--- src/rtl/pipe_step_pkg.sv ---
// Shared types and board defaults for the pipeline single-step / free-run clock-enable source.
package pipe_step_pkg;

  typedef enum logic [1:0] {
    IDLE         = 2'd0,
    PRESS_WAIT   = 2'd1,
    HELD         = 2'd2,
    RELEASE_WAIT = 2'd3
  } btn_state_e;

  // 50 MHz board: 10 ms debounce, 2 steps per second in run mode
  localparam int unsigned DEF_DEBOUNCE_CYCLES = 500000;
  localparam int unsigned DEF_RUN_DIV         = 25000000;
  localparam int unsigned DEF_CNT_W           = 32;

endpackage

--- src/rtl/pipe_step_ctrl_sync_2ff.sv ---
// 1-bit two-flop synchronizer; next_o exposes the first stage so callers can see a change one edge early.
module sync_2ff #(
  parameter logic RESET_VAL = 1'b0
) (
  input  logic clock,
  input  logic reset,
  input  logic d_i,
  output logic q_o,
  output logic next_o
);

  logic s1_q, s1_d;
  logic s2_q, s2_d;

  always_comb begin
    s1_d = d_i;
    s2_d = s1_q;
  end

  always_ff @(posedge clock) begin
    if (reset) begin
      s1_q <= RESET_VAL;
      s2_q <= RESET_VAL;
    end else begin
      s1_q <= s1_d;
      s2_q <= s2_d;
    end
  end

  assign q_o    = s2_q;
  assign next_o = s1_q;

endmodule

--- src/rtl/pipe_step_ctrl.sv ---
// Pipeline clock-enable source: debounced push-button single step or divider-driven free run,
// with a wrapping count of issued steps.
module pipe_step_ctrl
  import pipe_step_pkg::*;
#(
  parameter int unsigned DEBOUNCE_CYCLES = DEF_DEBOUNCE_CYCLES,
  parameter int unsigned RUN_DIV         = DEF_RUN_DIV,
  parameter int unsigned CNT_W           = DEF_CNT_W
) (
  input  logic             clock,
  input  logic             reset,
  input  logic             btn_n,
  input  logic             run_mode,
  output logic             step_en,
  output logic [CNT_W-1:0] cycle_count,
  output logic [1:0]       btn_state
);

  localparam int unsigned DB_W  = (DEBOUNCE_CYCLES > 1) ? $clog2(DEBOUNCE_CYCLES) : 1;
  localparam int unsigned DIV_W = $clog2(RUN_DIV);
  localparam logic [DB_W-1:0]  DB_LAST  = DB_W'(DEBOUNCE_CYCLES - 1);
  localparam logic [DIV_W-1:0] DIV_LAST = DIV_W'(RUN_DIV - 1);

  logic btn_sync, btn_next_unused;
  logic run_s, run_next;
  logic pressed_s, run_chg;

  sync_2ff #(.RESET_VAL(1'b1)) u_btn_sync (
    .clock  (clock),
    .reset  (reset),
    .d_i    (btn_n),
    .q_o    (btn_sync),
    .next_o (btn_next_unused)
  );

  sync_2ff #(.RESET_VAL(1'b0)) u_run_sync (
    .clock  (clock),
    .reset  (reset),
    .d_i    (run_mode),
    .q_o    (run_s),
    .next_o (run_next)
  );

  assign pressed_s = ~btn_sync;
  // run_s takes run_next on this edge, so a mismatch marks the edge on which run_s changes
  assign run_chg   = run_next ^ run_s;

  btn_state_e       state_q, state_d;
  logic [DB_W-1:0]  cnt_q, cnt_d;
  logic [DIV_W-1:0] div_q, div_d;
  logic             step_q, step_d;
  logic [CNT_W-1:0] count_q, count_d;
  logic             btn_req, div_req, step_req;

  always_comb begin
    state_d = state_q;
    cnt_d   = cnt_q;
    btn_req = 1'b0;
    case (state_q)
      IDLE: begin
        if (pressed_s) begin
          state_d = PRESS_WAIT;
          cnt_d   = '0;
        end
      end
      PRESS_WAIT: begin
        if (!pressed_s) begin
          state_d = IDLE;
        end else if (cnt_q == DB_LAST) begin
          state_d = HELD;
          btn_req = 1'b1;
        end else begin
          cnt_d = cnt_q + DB_W'(1);
        end
      end
      HELD: begin
        if (!pressed_s) begin
          state_d = RELEASE_WAIT;
          cnt_d   = '0;
        end
      end
      RELEASE_WAIT: begin
        if (pressed_s) begin
          state_d = HELD;
        end else if (cnt_q == DB_LAST) begin
          state_d = IDLE;
        end else begin
          cnt_d = cnt_q + DB_W'(1);
        end
      end
      default: state_d = IDLE;
    endcase
  end

  always_comb begin
    div_d   = '0;
    div_req = 1'b0;
    if (!run_chg && run_s) begin
      if (div_q == DIV_LAST) begin
        div_req = 1'b1;
      end else begin
        div_d = div_q + DIV_W'(1);
      end
    end
  end

  // Button requests still advance the FSM in run mode but never reach step_en
  always_comb begin
    step_req = run_s ? div_req : btn_req;
    step_d   = step_req & ~step_q;
    count_d  = count_q + CNT_W'(step_q);
  end

  always_ff @(posedge clock) begin
    if (reset) begin
      state_q <= IDLE;
      cnt_q   <= '0;
      div_q   <= '0;
      step_q  <= 1'b0;
      count_q <= '0;
    end else begin
      state_q <= state_d;
      cnt_q   <= cnt_d;
      div_q   <= div_d;
      step_q  <= step_d;
      count_q <= count_d;
    end
  end

  assign step_en     = step_q;
  assign cycle_count = count_q;
  assign btn_state   = state_q;

endmodule

--- config.mk ---
export PLATFORM = asap7
export DESIGN_NAME = pipe_step_ctrl
export DESIGN_NICKNAME = d
export VERILOG_FILES = /design/src/rtl/pipe_step_pkg.sv /design/src/rtl/pipe_step_ctrl_sync_2ff.sv /design/src/rtl/pipe_step_ctrl.sv
export SDC_FILE = /design/constraint.sdc
export NUM_CORES = 1
export LEC_CHECK = 0
export ABC_AREA = 0
export ABC_CLOCK_PERIOD_IN_PS = 319
export BUFFER_PORTS_ARGS = -buffer_cell BUFx2_ASAP7_75t_R
export CAP_MARGIN = 5
export CORE_MARGIN = 1
export CORE_UTILIZATION = 50
export CORNER = TC
export CTS_CLUSTER_DIAMETER = 5
export CTS_CLUSTER_SIZE = 20
export DETAILED_ROUTE_END_ITERATION = 16
export GPL_ROUTABILITY_DRIVEN = 0
export PLACE_DENSITY = 0.73
export SYNTH_ARGS = -nofsm -noshare
export SYNTH_HDL_FRONTEND = slang
export SYNTH_SLANG_ARGS = --single-unit
--- constraint.sdc ---
# times in ps, capacitances in fF
create_clock -name clock -period 319 [get_ports clock]
set_input_delay 79.75 -clock clock [delete_from_list [all_inputs] [get_ports clock]]
set_output_delay 79.75 -clock clock [all_outputs]
set_load 1 [all_outputs]
Word-level counts from Yosys, hierarchy flattened --
Index checks and enable logic that the tools add are counted.
Storage, ports and cells: output and inout port bits 35, bits in read-only memories 0, memory bits (writable) 0, memories 0, latch bits 0, register bits after elaboration 83, input bits 4
Operators by class: order comparisons 0, div/mod/pow operators 0, add/sub/neg operators 3, shift operators 0, reduce and logical (&&, ||, !) cells 6, $mul 0, equal/unequal tests 11, bitwise logic cells 4, muxes and demuxes 19
Operator list (count):
- $mux W19 | 5
- $pmux W19 S4 | 1
- $add A32 B1 Y32 | 1
- $add A25 B1 Y25 const B | 1
- $eq A25 B25 Y1 const B | 1
- $add A19 B1 Y19 const B | 1
- $eq A19 B19 Y1 const B | 1
- $mux W2 | 6
- $pmux W2 S4 | 1
- $reduce_and A4 Y1 | 2
- $mux W1 | 6
- $eq A2 B2 Y1 const B | 2
- $ne A2 B1 Y1 const B | 2
- $ne A2 B2 Y1 const B | 2
- $ne A3 B2 Y1 const B | 1
- $ne A3 B3 Y1 const B | 1
- $reduce_or A3 Y1 | 1
- $eq A2 B1 Y1 const B | 1
- $logic_not A2 Y1 | 1
- $not A1 Y1 | 2
- $and A1 B1 Y1 | 1
- $logic_and A1 B1 Y1 | 1
- $logic_not A1 Y1 | 1
- $xor A1 B1 Y1 | 1

Logic depth before layout (Yosys ltp) --
Gate-level depths: netlist of the first run.
depth after elaboration 6, gate-level depth with buffers 8, mapped depth without buffers 5

By module --
A second synthesis of the first run with hierarchy kept.
Second synthesis, totals: cell total of the unflattened synthesis 421, area total of the unflattened synthesis 55.185 µm²
Modules (own cells, without submodules):
- pipe_step_ctrl | cells an instance 408, area an instance 53.246 µm², times used 1
- sync_2ff (u_btn_sync) | cells an instance 6, area an instance 0.977 µm², times used 1
- sync_2ff (u_run_sync) | cells an instance 7, area an instance 0.962 µm², times used 1

Worst setup path before layout of the first run --
OpenSTA, ideal clock, no wires.
path kind flip-flop to flip-flop, from register div_q[0], to register div_q[17], path buffers 1, arrival 292.1 ps, clock period less this slack 312.3 ps, path slack 6.7 ps, stages on the path, launching flop included 7, data required time 298.8 ps, cells stage by stage DFFHQNx1 > OR5x1 > OR5x1 > BUFx3 > OR4x1 > NAND2x1 > AND3x2
On the way: cells in the longest elaborated chain, start to end 2, elaborated cells between the ends (all ways) 3, those cells by class 1 x add/sub; 1 x eq/ne; 1 x reduce/logical
Ends and longest elaborated chain:
- start: declaration | line pipe_step_ctrl.sv:50 | logic [DIV_W-1:0] div_q, div_d;
- start signal: assignment | line pipe_step_ctrl.sv:124 | div_q <= div_d;
- branches (longest 2 deep; another with $add A25 B1 Y25)
Parallel ways; which one is timed is not known. A chain may end at the register's enable or synchronous reset.

Worst setup path after layout of the first run --
from register div_q[0], to register div_q[24]
The elaborated chain is that of the path after synthesis.

==> results.md, run 1 <==
Timing:
- The relative max-transition margin is 0.709.
- Setup violations remaining at the end of the flow were counted as 0.
- The timing-limited maximum frequency is 3230 MHz.
- The post-route minimum period is just over 300 ps.
- Final hold analysis gives a worst-case slack of 25.8 ps.
- Setup total negative slack on the finished layout was measured at 0 ps.
- Setup repair after global routing left no endpoint under its margin.
- Clock skew on the completed layout was measured at 6.85 ps.
- The transition time at the pin with the least slew margin is between 90 and 100 ps.
- The number of endpoints with negative hold slack in the final report was 0.
- The final period utilization is 0.970.
- The max-slew violation count is 0.

Power:
- The sequential power share is 0.571.
- Of the total power, the share spent switching nets is 0.208.
- The share of total power in the clock network is 0.411.
- The share of total power in combinational logic is 0.019.
- Internal power comes to 0.425 mW.
- The worst-case IR drop observed on VDD is roughly 3300 uV.
- The total power per unit cell area is 8560 nW/um^2.
- The switching power total is 0.112 mW.
- The static leakage is 61.6 nW.

Clocking:
- The number of buffers on the longest clock path is 2.
- TritonCTS built the clock tree.
- For this design, the sink count on the clock tree is between 80 and 90.
- The total number of H-tree levels is 3.
- The clock buffer count from CTS is 9.
- Clock-pin slew was measured on the worst setup and hold paths at 40 ps.
- The clock latency of the later-clocked register in the worst-skew pair is ~68 ps.
- Clock tree synthesis selected as its root buffer the cell BUFx2_ASAP7_75t_R.

Floorplan:
- 39 I/O pins were placed.
- The number of core rows is 38.
- The total die area is 154 sq um.
- The chip height is approximately 12 microns.
- Measured along the x axis, the die boundary spans 12.4 microns.
- The placeable core region is roughly 110 sq um.
- For this configuration, the core starts out at a cell density of 0.509.

Logic synthesis:
- The share of synthesized area in the top cell type comes to 0.447.
- The mean instance size in the synthesized netlist is 0.129 sq um.
- The share of the Yosys chip area taken by registers is 0.447.
- Synthesis produced 420 cells.
- The cell area after synthesis is 54.2 sq um.
- For this run, the number of Yosys warnings is 1.
- The net count after synthesis is 424.
- By area the synthesized netlist is led by DFFHQNx1_ASAP7_75t_R, AND3x1_ASAP7_75t_R, NAND2x1_ASAP7_75t_R.
- The synthesized design spends more area on one cell type than any other, namely DFFHQNx1_ASAP7_75t_R.
- The synthesized design contains 83 register bits.
- After synthesis, the netlist uses 22 different library cells.

Route:
- Once detail routing completed, the nets flagged for antenna violations numbered 0.
- The M4 wirelength from detailed routing is between 60 and 70 microns.
- The amount of wire on M3 after detailed routing is 421 microns.
- After detailed routing, the wire length on M2 is 378 microns.
- The detailed-router iteration count before antenna repair is 4.
- Summed over all layers, the routed wires come to 900 microns.
- The detailed router finished its first iteration with 80 violations.
- The number of remaining DRC errors is 0.
- The highest metal layer with signal wires is M5.
- The routed layout has 3692 vias.
- After detailed routing, the average wire length per cell comes to 1.60 microns.
- The ratio of routed vias to standard cells is 6.55.

Final layout:
- The share of layout cells above drive strength 1 is 0.303.
- Across the whole layout, storage elements account for 24.2 sq um.
- The layout overhead on the synthesized area is 15.7%.
- The final layout net count is 488.
- The final-layout fill cell count is 546.
- Summing all multi-input logic gate instances after layout gives ~26 sq um.
- The number of diodes is 0.

Critical path:
- The kind of end point of the critical path is a flop.
- The signal arrival time at the worst endpoint is 366 ps.
- The largest fanout on the critical path is 8.
- The required time at the endpoint of the critical path is 375 ps.
- STA classifies the critical path startpoint as a flop.
- The critical path is of the reg -> reg type.

Place:
- The count of port buffers added during placement is 38.
- After legalization and detailed placement, the total HPWL measured 666 microns.

Status:
- The run finished with clean final reports.

Global route:
- The global route total overflow is 0.
- In the global route stage, overall resource usage came out at 0.0753.
- The first global-routing pass estimated around 1.5 mm of wire.
- Entering global routing, the biggest net connects 35 pins.
- The via count of the first global-routing pass is 3531.

Min path:
- The class of the worst hold path is in -> reg.

Job:
- The max capacitance violation total is 0.
worst max-delay path, stage by stage, from the launching register on:
cell and delay (ps):
DFFHQNx1_ASAP7_75t_R 62, OR5x1_ASAP7_75t_R 56, OR5x1_ASAP7_75t_R 53, BUFx3_ASAP7_75t_R 28, OR4x1_ASAP7_75t_R 44, XOR2x2_ASAP7_75t_R 36
AND2x2_ASAP7_75t_R 19
power by group through the flow:
stage	clock network, mW	logic (mW)	registers, mW
2_1_floorplan	0	0.00838	0.321
3_3_place_gp	0	0.0101	0.321
3_5_place_dp	0	0.0102	0.321
4_1_cts	0.223	0.0102	0.306
5_1_grt	0.232	0.0106	0.306
6_report	0.220	0.0101	0.306
cell families (layout without fill, tap and decap cells):
| kind of cell | Yosys count | in the layout | share of synthesized area |
|---|---|---|---|
| AOI/OAI and AO/OA | 55 | 55 | 0.116 |
| xor gates and xnor gates | 14 | 14 | 0.0414 |
| buffers and inverters | 75 | 143 | 0.0686 |
| DFF | 83 | 83 | 0.447 |
| and+or+nand+nor | 193 | 193 | 0.327 |
state kept, by name (all words and copies together) (netlist names):
name               count
u_run_sync.q_o         1
u_btn_sync.next_o      1
div_q                 25
btn_state              2
u_run_sync.next_o      1
u_btn_sync.q_o         1
step_en                1
cycle_count           32
cnt_q                 19
metal layers:
metal,vias to the layer above,track usage
M7,-,0
M5,0,0.0280
M6,0,0
M3,160,0.139
M4,30,0.0297
M1,1558,-
M2,1944,0.174
worst paths after layout:
path	depth (start not counted)	from	slack, ps	end
hold / removal	2	run_mode	26	u_run_sync.next_o$_SDFF_PP0_
setup / recovery	6	div_q[0]$_SDFF_PP0_	9	div_q[24]$_SDFF_PP0_
setup reg to reg	6	div_q[0]$_SDFF_PP0_	9	div_q[24]$_SDFF_PP0_
hold reg to reg	1	u_btn_sync.next_o$_SDFF_PP1_	45	u_btn_sync.q_o$_SDFF_PP1_
what timing repair did:
| action | CTS | global route |
|---|---|---|
| gates resized for setup | 0 | 1 |
| setup buffers | 0 | 1 |
| hold buffers | 0 | 0 |
| setup endpoints to repair | 0 | 2 |
cell type report:
cell class                 count  area share
multi-input combinational    262       0.419
sequential                    83       0.386
timing repair buffer          67      0.0846
inverter                      61      0.0425
tap                           76      0.0353
clock buffer                  14      0.0314
clock inverter                 1     0.00116
cells in the final DEF, fill, tap and decap left out, types with 2 or more instances in the layout:
cell type	Yosys	layout
BUFx24_ASAP7_75t_R	0	2
OA211x2_ASAP7_75t_R	12	12
OR5x1_ASAP7_75t_R	12	12
OR2x2_ASAP7_75t_R	16	16
AND2x2_ASAP7_75t_R	16	16
DFFHQNx1_ASAP7_75t_R	83	83
OA21x2_ASAP7_75t_R	6	6
INVx1_ASAP7_75t_R	61	61
BUFx4f_ASAP7_75t_R	0	2
AND3x1_ASAP7_75t_R	48	48
AOI211x1_ASAP7_75t_R	3	3
OR3x1_ASAP7_75t_R	33	32
AO21x1_ASAP7_75t_R	7	7
NAND2x1_ASAP7_75t_R	37	37
BUFx3_ASAP7_75t_R	2	29
OAI21x1_ASAP7_75t_R	24	24
BUFx2_ASAP7_75t_R	12	47
XOR2x2_ASAP7_75t_R	7	7
AOI21x1_ASAP7_75t_R	3	3
OR4x1_ASAP7_75t_R	27	27
XNOR2x2_ASAP7_75t_R	7	7
NOR2x1_ASAP7_75t_R	2	2
synthesized netlist by cell type:
| cell | number |
|---|---|
| AND2x2_ASAP7_75t_R | 16 |
| AO21x1_ASAP7_75t_R | 7 |
| XOR2x2_ASAP7_75t_R | 7 |
| XNOR2x2_ASAP7_75t_R | 7 |
| AOI211x1_ASAP7_75t_R | 3 |
| OR5x1_ASAP7_75t_R | 12 |
| AND3x1_ASAP7_75t_R | 48 |
| OR4x1_ASAP7_75t_R | 27 |
| OA21x2_ASAP7_75t_R | 6 |
| BUFx3_ASAP7_75t_R | 2 |
| OAI21x1_ASAP7_75t_R | 24 |
| BUFx2_ASAP7_75t_R | 12 |
| AND3x2_ASAP7_75t_R | 1 |
| AOI21x1_ASAP7_75t_R | 3 |
| OR2x2_ASAP7_75t_R | 16 |
| DFFHQNx1_ASAP7_75t_R | 83 |
| NAND2x1_ASAP7_75t_R | 37 |
| INVx1_ASAP7_75t_R | 61 |
| NOR3x1_ASAP7_75t_R | 1 |
| OA211x2_ASAP7_75t_R | 12 |
| NOR2x1_ASAP7_75t_R | 2 |
| OR3x1_ASAP7_75t_R | 33 |
through the flow:
stage	util	instance area, sq um	worst slack (ps)	total power, mW	std cells
after global routing	0.590	62.7	3.38	0.549	564
after CTS	0.589	62.6	4.78	0.539	563
after detailed placement	0.569	60.6	8.68	0.331	548
final	0.590	62.7	9.45	0.537	564
after floorplan	-	54.2	6.70	0.329	420
after global placement	0.569	60.6	12.7	0.331	548
(Power assumes the default switching activity.)
==> run 2, diff against run 1 <==
Settings changed: CELL_PAD_IN_SITES_DETAIL_PLACEMENT set to 1, CELL_PAD_IN_SITES_GLOBAL_PLACEMENT set to 1, CORE_UTILIZATION 50 to 43, PLACE_DENSITY 0.73 to not set, PLACE_DENSITY_LB_ADDON set to 0.1.
==> run 2 against run 1 <==
  * Register-to-register slack improved by 4 ps
  * Via count rose by 0.81%
  * Final cell count rose by 1.2%
  * Clock skew fell by 2.8 ps
  * Critical path depth did not move
  * Non-clock buffer count rose by 1
  * Clock-buffer cell count rose by 1
  * Sequential power barely moved
  * Worst hold slack improved by 1.2 ps
  * Maximum frequency rose by 1.3%
  * Clock power fell by 9.5%
  * Final area barely moved
  * Critical path type unchanged
  * Critical endpoint unchanged
==> results.md, run 2 (same netlist as run 1, synthesis figures left out) <==
Status:
- The run finished with clean final reports.

Timing:
- The relative max-transition margin is 0.720 (+0.0108).
- The max-slew violation count is 0 (unchanged).
- The final setup skew is 4.08 ps (-2.77 ps).
- The final period utilization came to 0.958 (-0.0126).
- The post-route minimum period is 306 ps (-4.02 ps).
- The setup total negative slack is 0 ps (unchanged).
- The transition time at the pin with the least slew margin is 89.5 ps (-3.47 ps).
- The final count of negative-setup-slack endpoints is 0 (unchanged).
- Setup repair after global routing left no endpoint under its margin.
- The worst setup margin came to 13.5 ps (+4.02 ps).
- The minimum hold slack is 27.1 ps (+1.23 ps).
- The number of endpoints with negative hold slack in the final report is 0 (unchanged).
- The timing-limited maximum frequency is 3270 MHz (+1.3%).

Route:
- The number of routed nets with antenna violations is 0 (unchanged).
- The wire length the detailed router placed on M2 is 423 microns (+12%).
- The ratio of routed vias to standard cells is 6.52 (-0.42%).
- The detailed-route wire length per cell is 1.73 microns (+8.3%).
- The number of remaining DRC errors came to 0 (unchanged).
- The M4 wirelength from detailed routing is 56 microns (-19%).
- The routed via count came to 3722 (+0.81%).
- The amount of wire on M3 after detailed routing is 480 microns (+14%).
- The detailed-router iteration count before antenna repair is 3 (-1).
- The number of design-rule violations left by the first detailed-router iteration is 61 (-24%).
- The wire length after detailed routing came to 987 microns (+9.7%).

Place:
- The cell area after placement came to 61.0 sq um (+0.67%).
- The worst-case setup slack after placement was 13.9 ps (+5.20 ps).
- The total placed cells including tap cells is 556 (+1.5%).
- The post-detailed-placement half-perimeter wirelength came to 749 microns (+12%).
- The count of port buffers added during placement is 38 (unchanged).

Global route:
- The largest net degree at the start of global routing was 35 (unchanged).
- The via count of the first global-routing pass is 3821 (+8.2%).
- The wire length of the first global-routing pass is 1.68 mm (+11%).
- The global routing usage summed across all routing layers is 0.0723 (-0.00297).
- The global route total overflow is 0 (unchanged).

Final layout:
- The non-filler instance count after layout came to 571 (+1.2%).
- The final standard cell area without fillers is 62.7 sq um (about the same).
- The final layout net count is 489 (+0.20%).
- Leaving out fill and tap cells, the most frequent cell in the layout is DFFHQNx1_ASAP7_75t_R.
- The number of flip-flops in the largest register is 32 (unchanged).
- In the layout the commonest cells are DFFHQNx1_ASAP7_75t_R, INVx1_ASAP7_75t_R, AND3x1_ASAP7_75t_R.
- The layout overhead on the synthesized area is 15.8% (about the same).
- The number of diodes is 0 (unchanged).
- The share of layout cells above drive strength 1 came to 0.303 (-0.000620).
- The final core utilization is 0.507 (-0.0826).

Clocking:
- The number of setup buffers added after CTS is 0 (unchanged).
- The total number of H-tree levels came to 3 (unchanged).
- The clock tree from TritonCTS is built.
- The root cell of the clock tree is BUFx4_ASAP7_75t_R.
- The clock latency of the later-clocked register in the worst-skew pair was 64 ps (-4 ps).
- The number of instances resized during post-cts repair came to 0 (unchanged).
- The number of buffers on the longest clock path was 2 (unchanged).
- The clock buffer count from CTS is 9 (unchanged).
- The number of buffers inserted for hold repair after clock tree synthesis is 0 (unchanged).
- The clock transition at the register clock pins on the worst setup and hold paths after CTS came to 25 ps (-15 ps).
- The number of clock sinks is 83 (unchanged).

Critical path:
- The critical path is of the reg -> reg type.
- The signal arrival time at the worst endpoint is 358 ps (-8 ps).
- The flop-to-flop setup slack is 13 ps (+4 ps).
- The signal on the critical path passes through OR5x1 > OR5x1 > BUFx6f > OR4x1 > XOR2x2 > AND2x2.
- The kind of end point of the critical path is a flop.
- The cell at the slowest stage of the critical path is DFFHQNx1_ASAP7_75t_R.
- The most used cell along the critical path is OR5x1_ASAP7_75t_R.
- The family of cells with the greatest summed delay on the critical path is simple AND/OR/NAND/NOR gates.
- The buffering stage count on the worst path with inverters included was 1 (unchanged).
- The largest fanout on the critical path is 11 (+3).
- The required time at the endpoint of the critical path is 371 ps (-4 ps).
- STA classifies the critical path startpoint as a flop.
- The largest stage delay on the critical path came to 58 ps (-4 ps).

Min path:
- In this run the worst hold path is classified as in -> reg.

Power:
- The total power per unit cell area is 8250 nW/um^2 (-3.7%).
- The maximum VDD drop is 3420 uV (+2.9%).
- The total power of the final layout is 0.517 mW (-3.7%).
- The static leakage is 61.3 nW (-0.46%).

Floorplan:
- The total die area was 175 sq um (+14%).
- The die span in x is 13.2 microns (+6.6%).
- The number of core rows is 41 (+7.9%).
- The chip height came to 13.2 microns (+6.6%).
- The placeable core region is 124 sq um (+16%).
- The starting utilization of the core area was 0.438 (-0.0715).
- The number of top-level pins is 39 (unchanged).

Job:
- The max capacitance violation total was 0 (unchanged).
## run 2: changes by cell type in the layout (fill, tap and decap cells not counted), sizes merged
cell	change
BUF	+2
INV	-1
## run 2: per-layer routing
layer / global-route usage / up-vias / part of all wire
M6: 0 / 0 / 0
M7: 0 / - / 0
M2: 0.160 / 2026 / 0.43
M4: 0.0227 / 34 / 0.057
M5: 0.0273 / 0 / 0.027
M3: 0.145 / 102 / 0.49
M1: - / 1560 / -
## run 2: report_power, final
group          internal, mW  switching (mW)  total, mW
Sequential            0.307        0.000728      0.307
Combinational       0.00382         0.00672     0.0106
Clock                0.0971           0.102      0.199
Total                 0.408           0.110      0.517
## run 2: final timing paths
kind / from / to / cells after the start
setup / recovery: div_q[4]$_SDFF_PP0_ / div_q[24]$_SDFF_PP0_ / 6
hold / removal: reset / u_run_sync.q_o$_SDFF_PP0_ / 2
setup reg to reg: div_q[4]$_SDFF_PP0_ / div_q[24]$_SDFF_PP0_ / 6
hold reg to reg: u_btn_sync.next_o$_SDFF_PP1_ / u_btn_sync.q_o$_SDFF_PP1_ / 1
## run 2: worst register-to-register path: stages (launching register included)
cell and delay [ps]:
DFFHQNx1_ASAP7_75t_R 58, OR5x1_ASAP7_75t_R 53, OR5x1_ASAP7_75t_R 56, BUFx6f_ASAP7_75t_R 27
OR4x1_ASAP7_75t_R 45, XOR2x2_ASAP7_75t_R 36, AND2x2_ASAP7_75t_R 19
## run 2: final cells by class
| type | instances | area [sq um] |
|---|---|---|
| fill | 866 | 61.0 |
| clock buffer | 15 | 1.75 |
| multi-input combinational | 262 | 26.3 |
| inverter | 61 | 2.67 |
| sequential | 83 | 24.2 |
| timing repair buffer | 68 | 5.45 |
| tap | 82 | 2.39 |
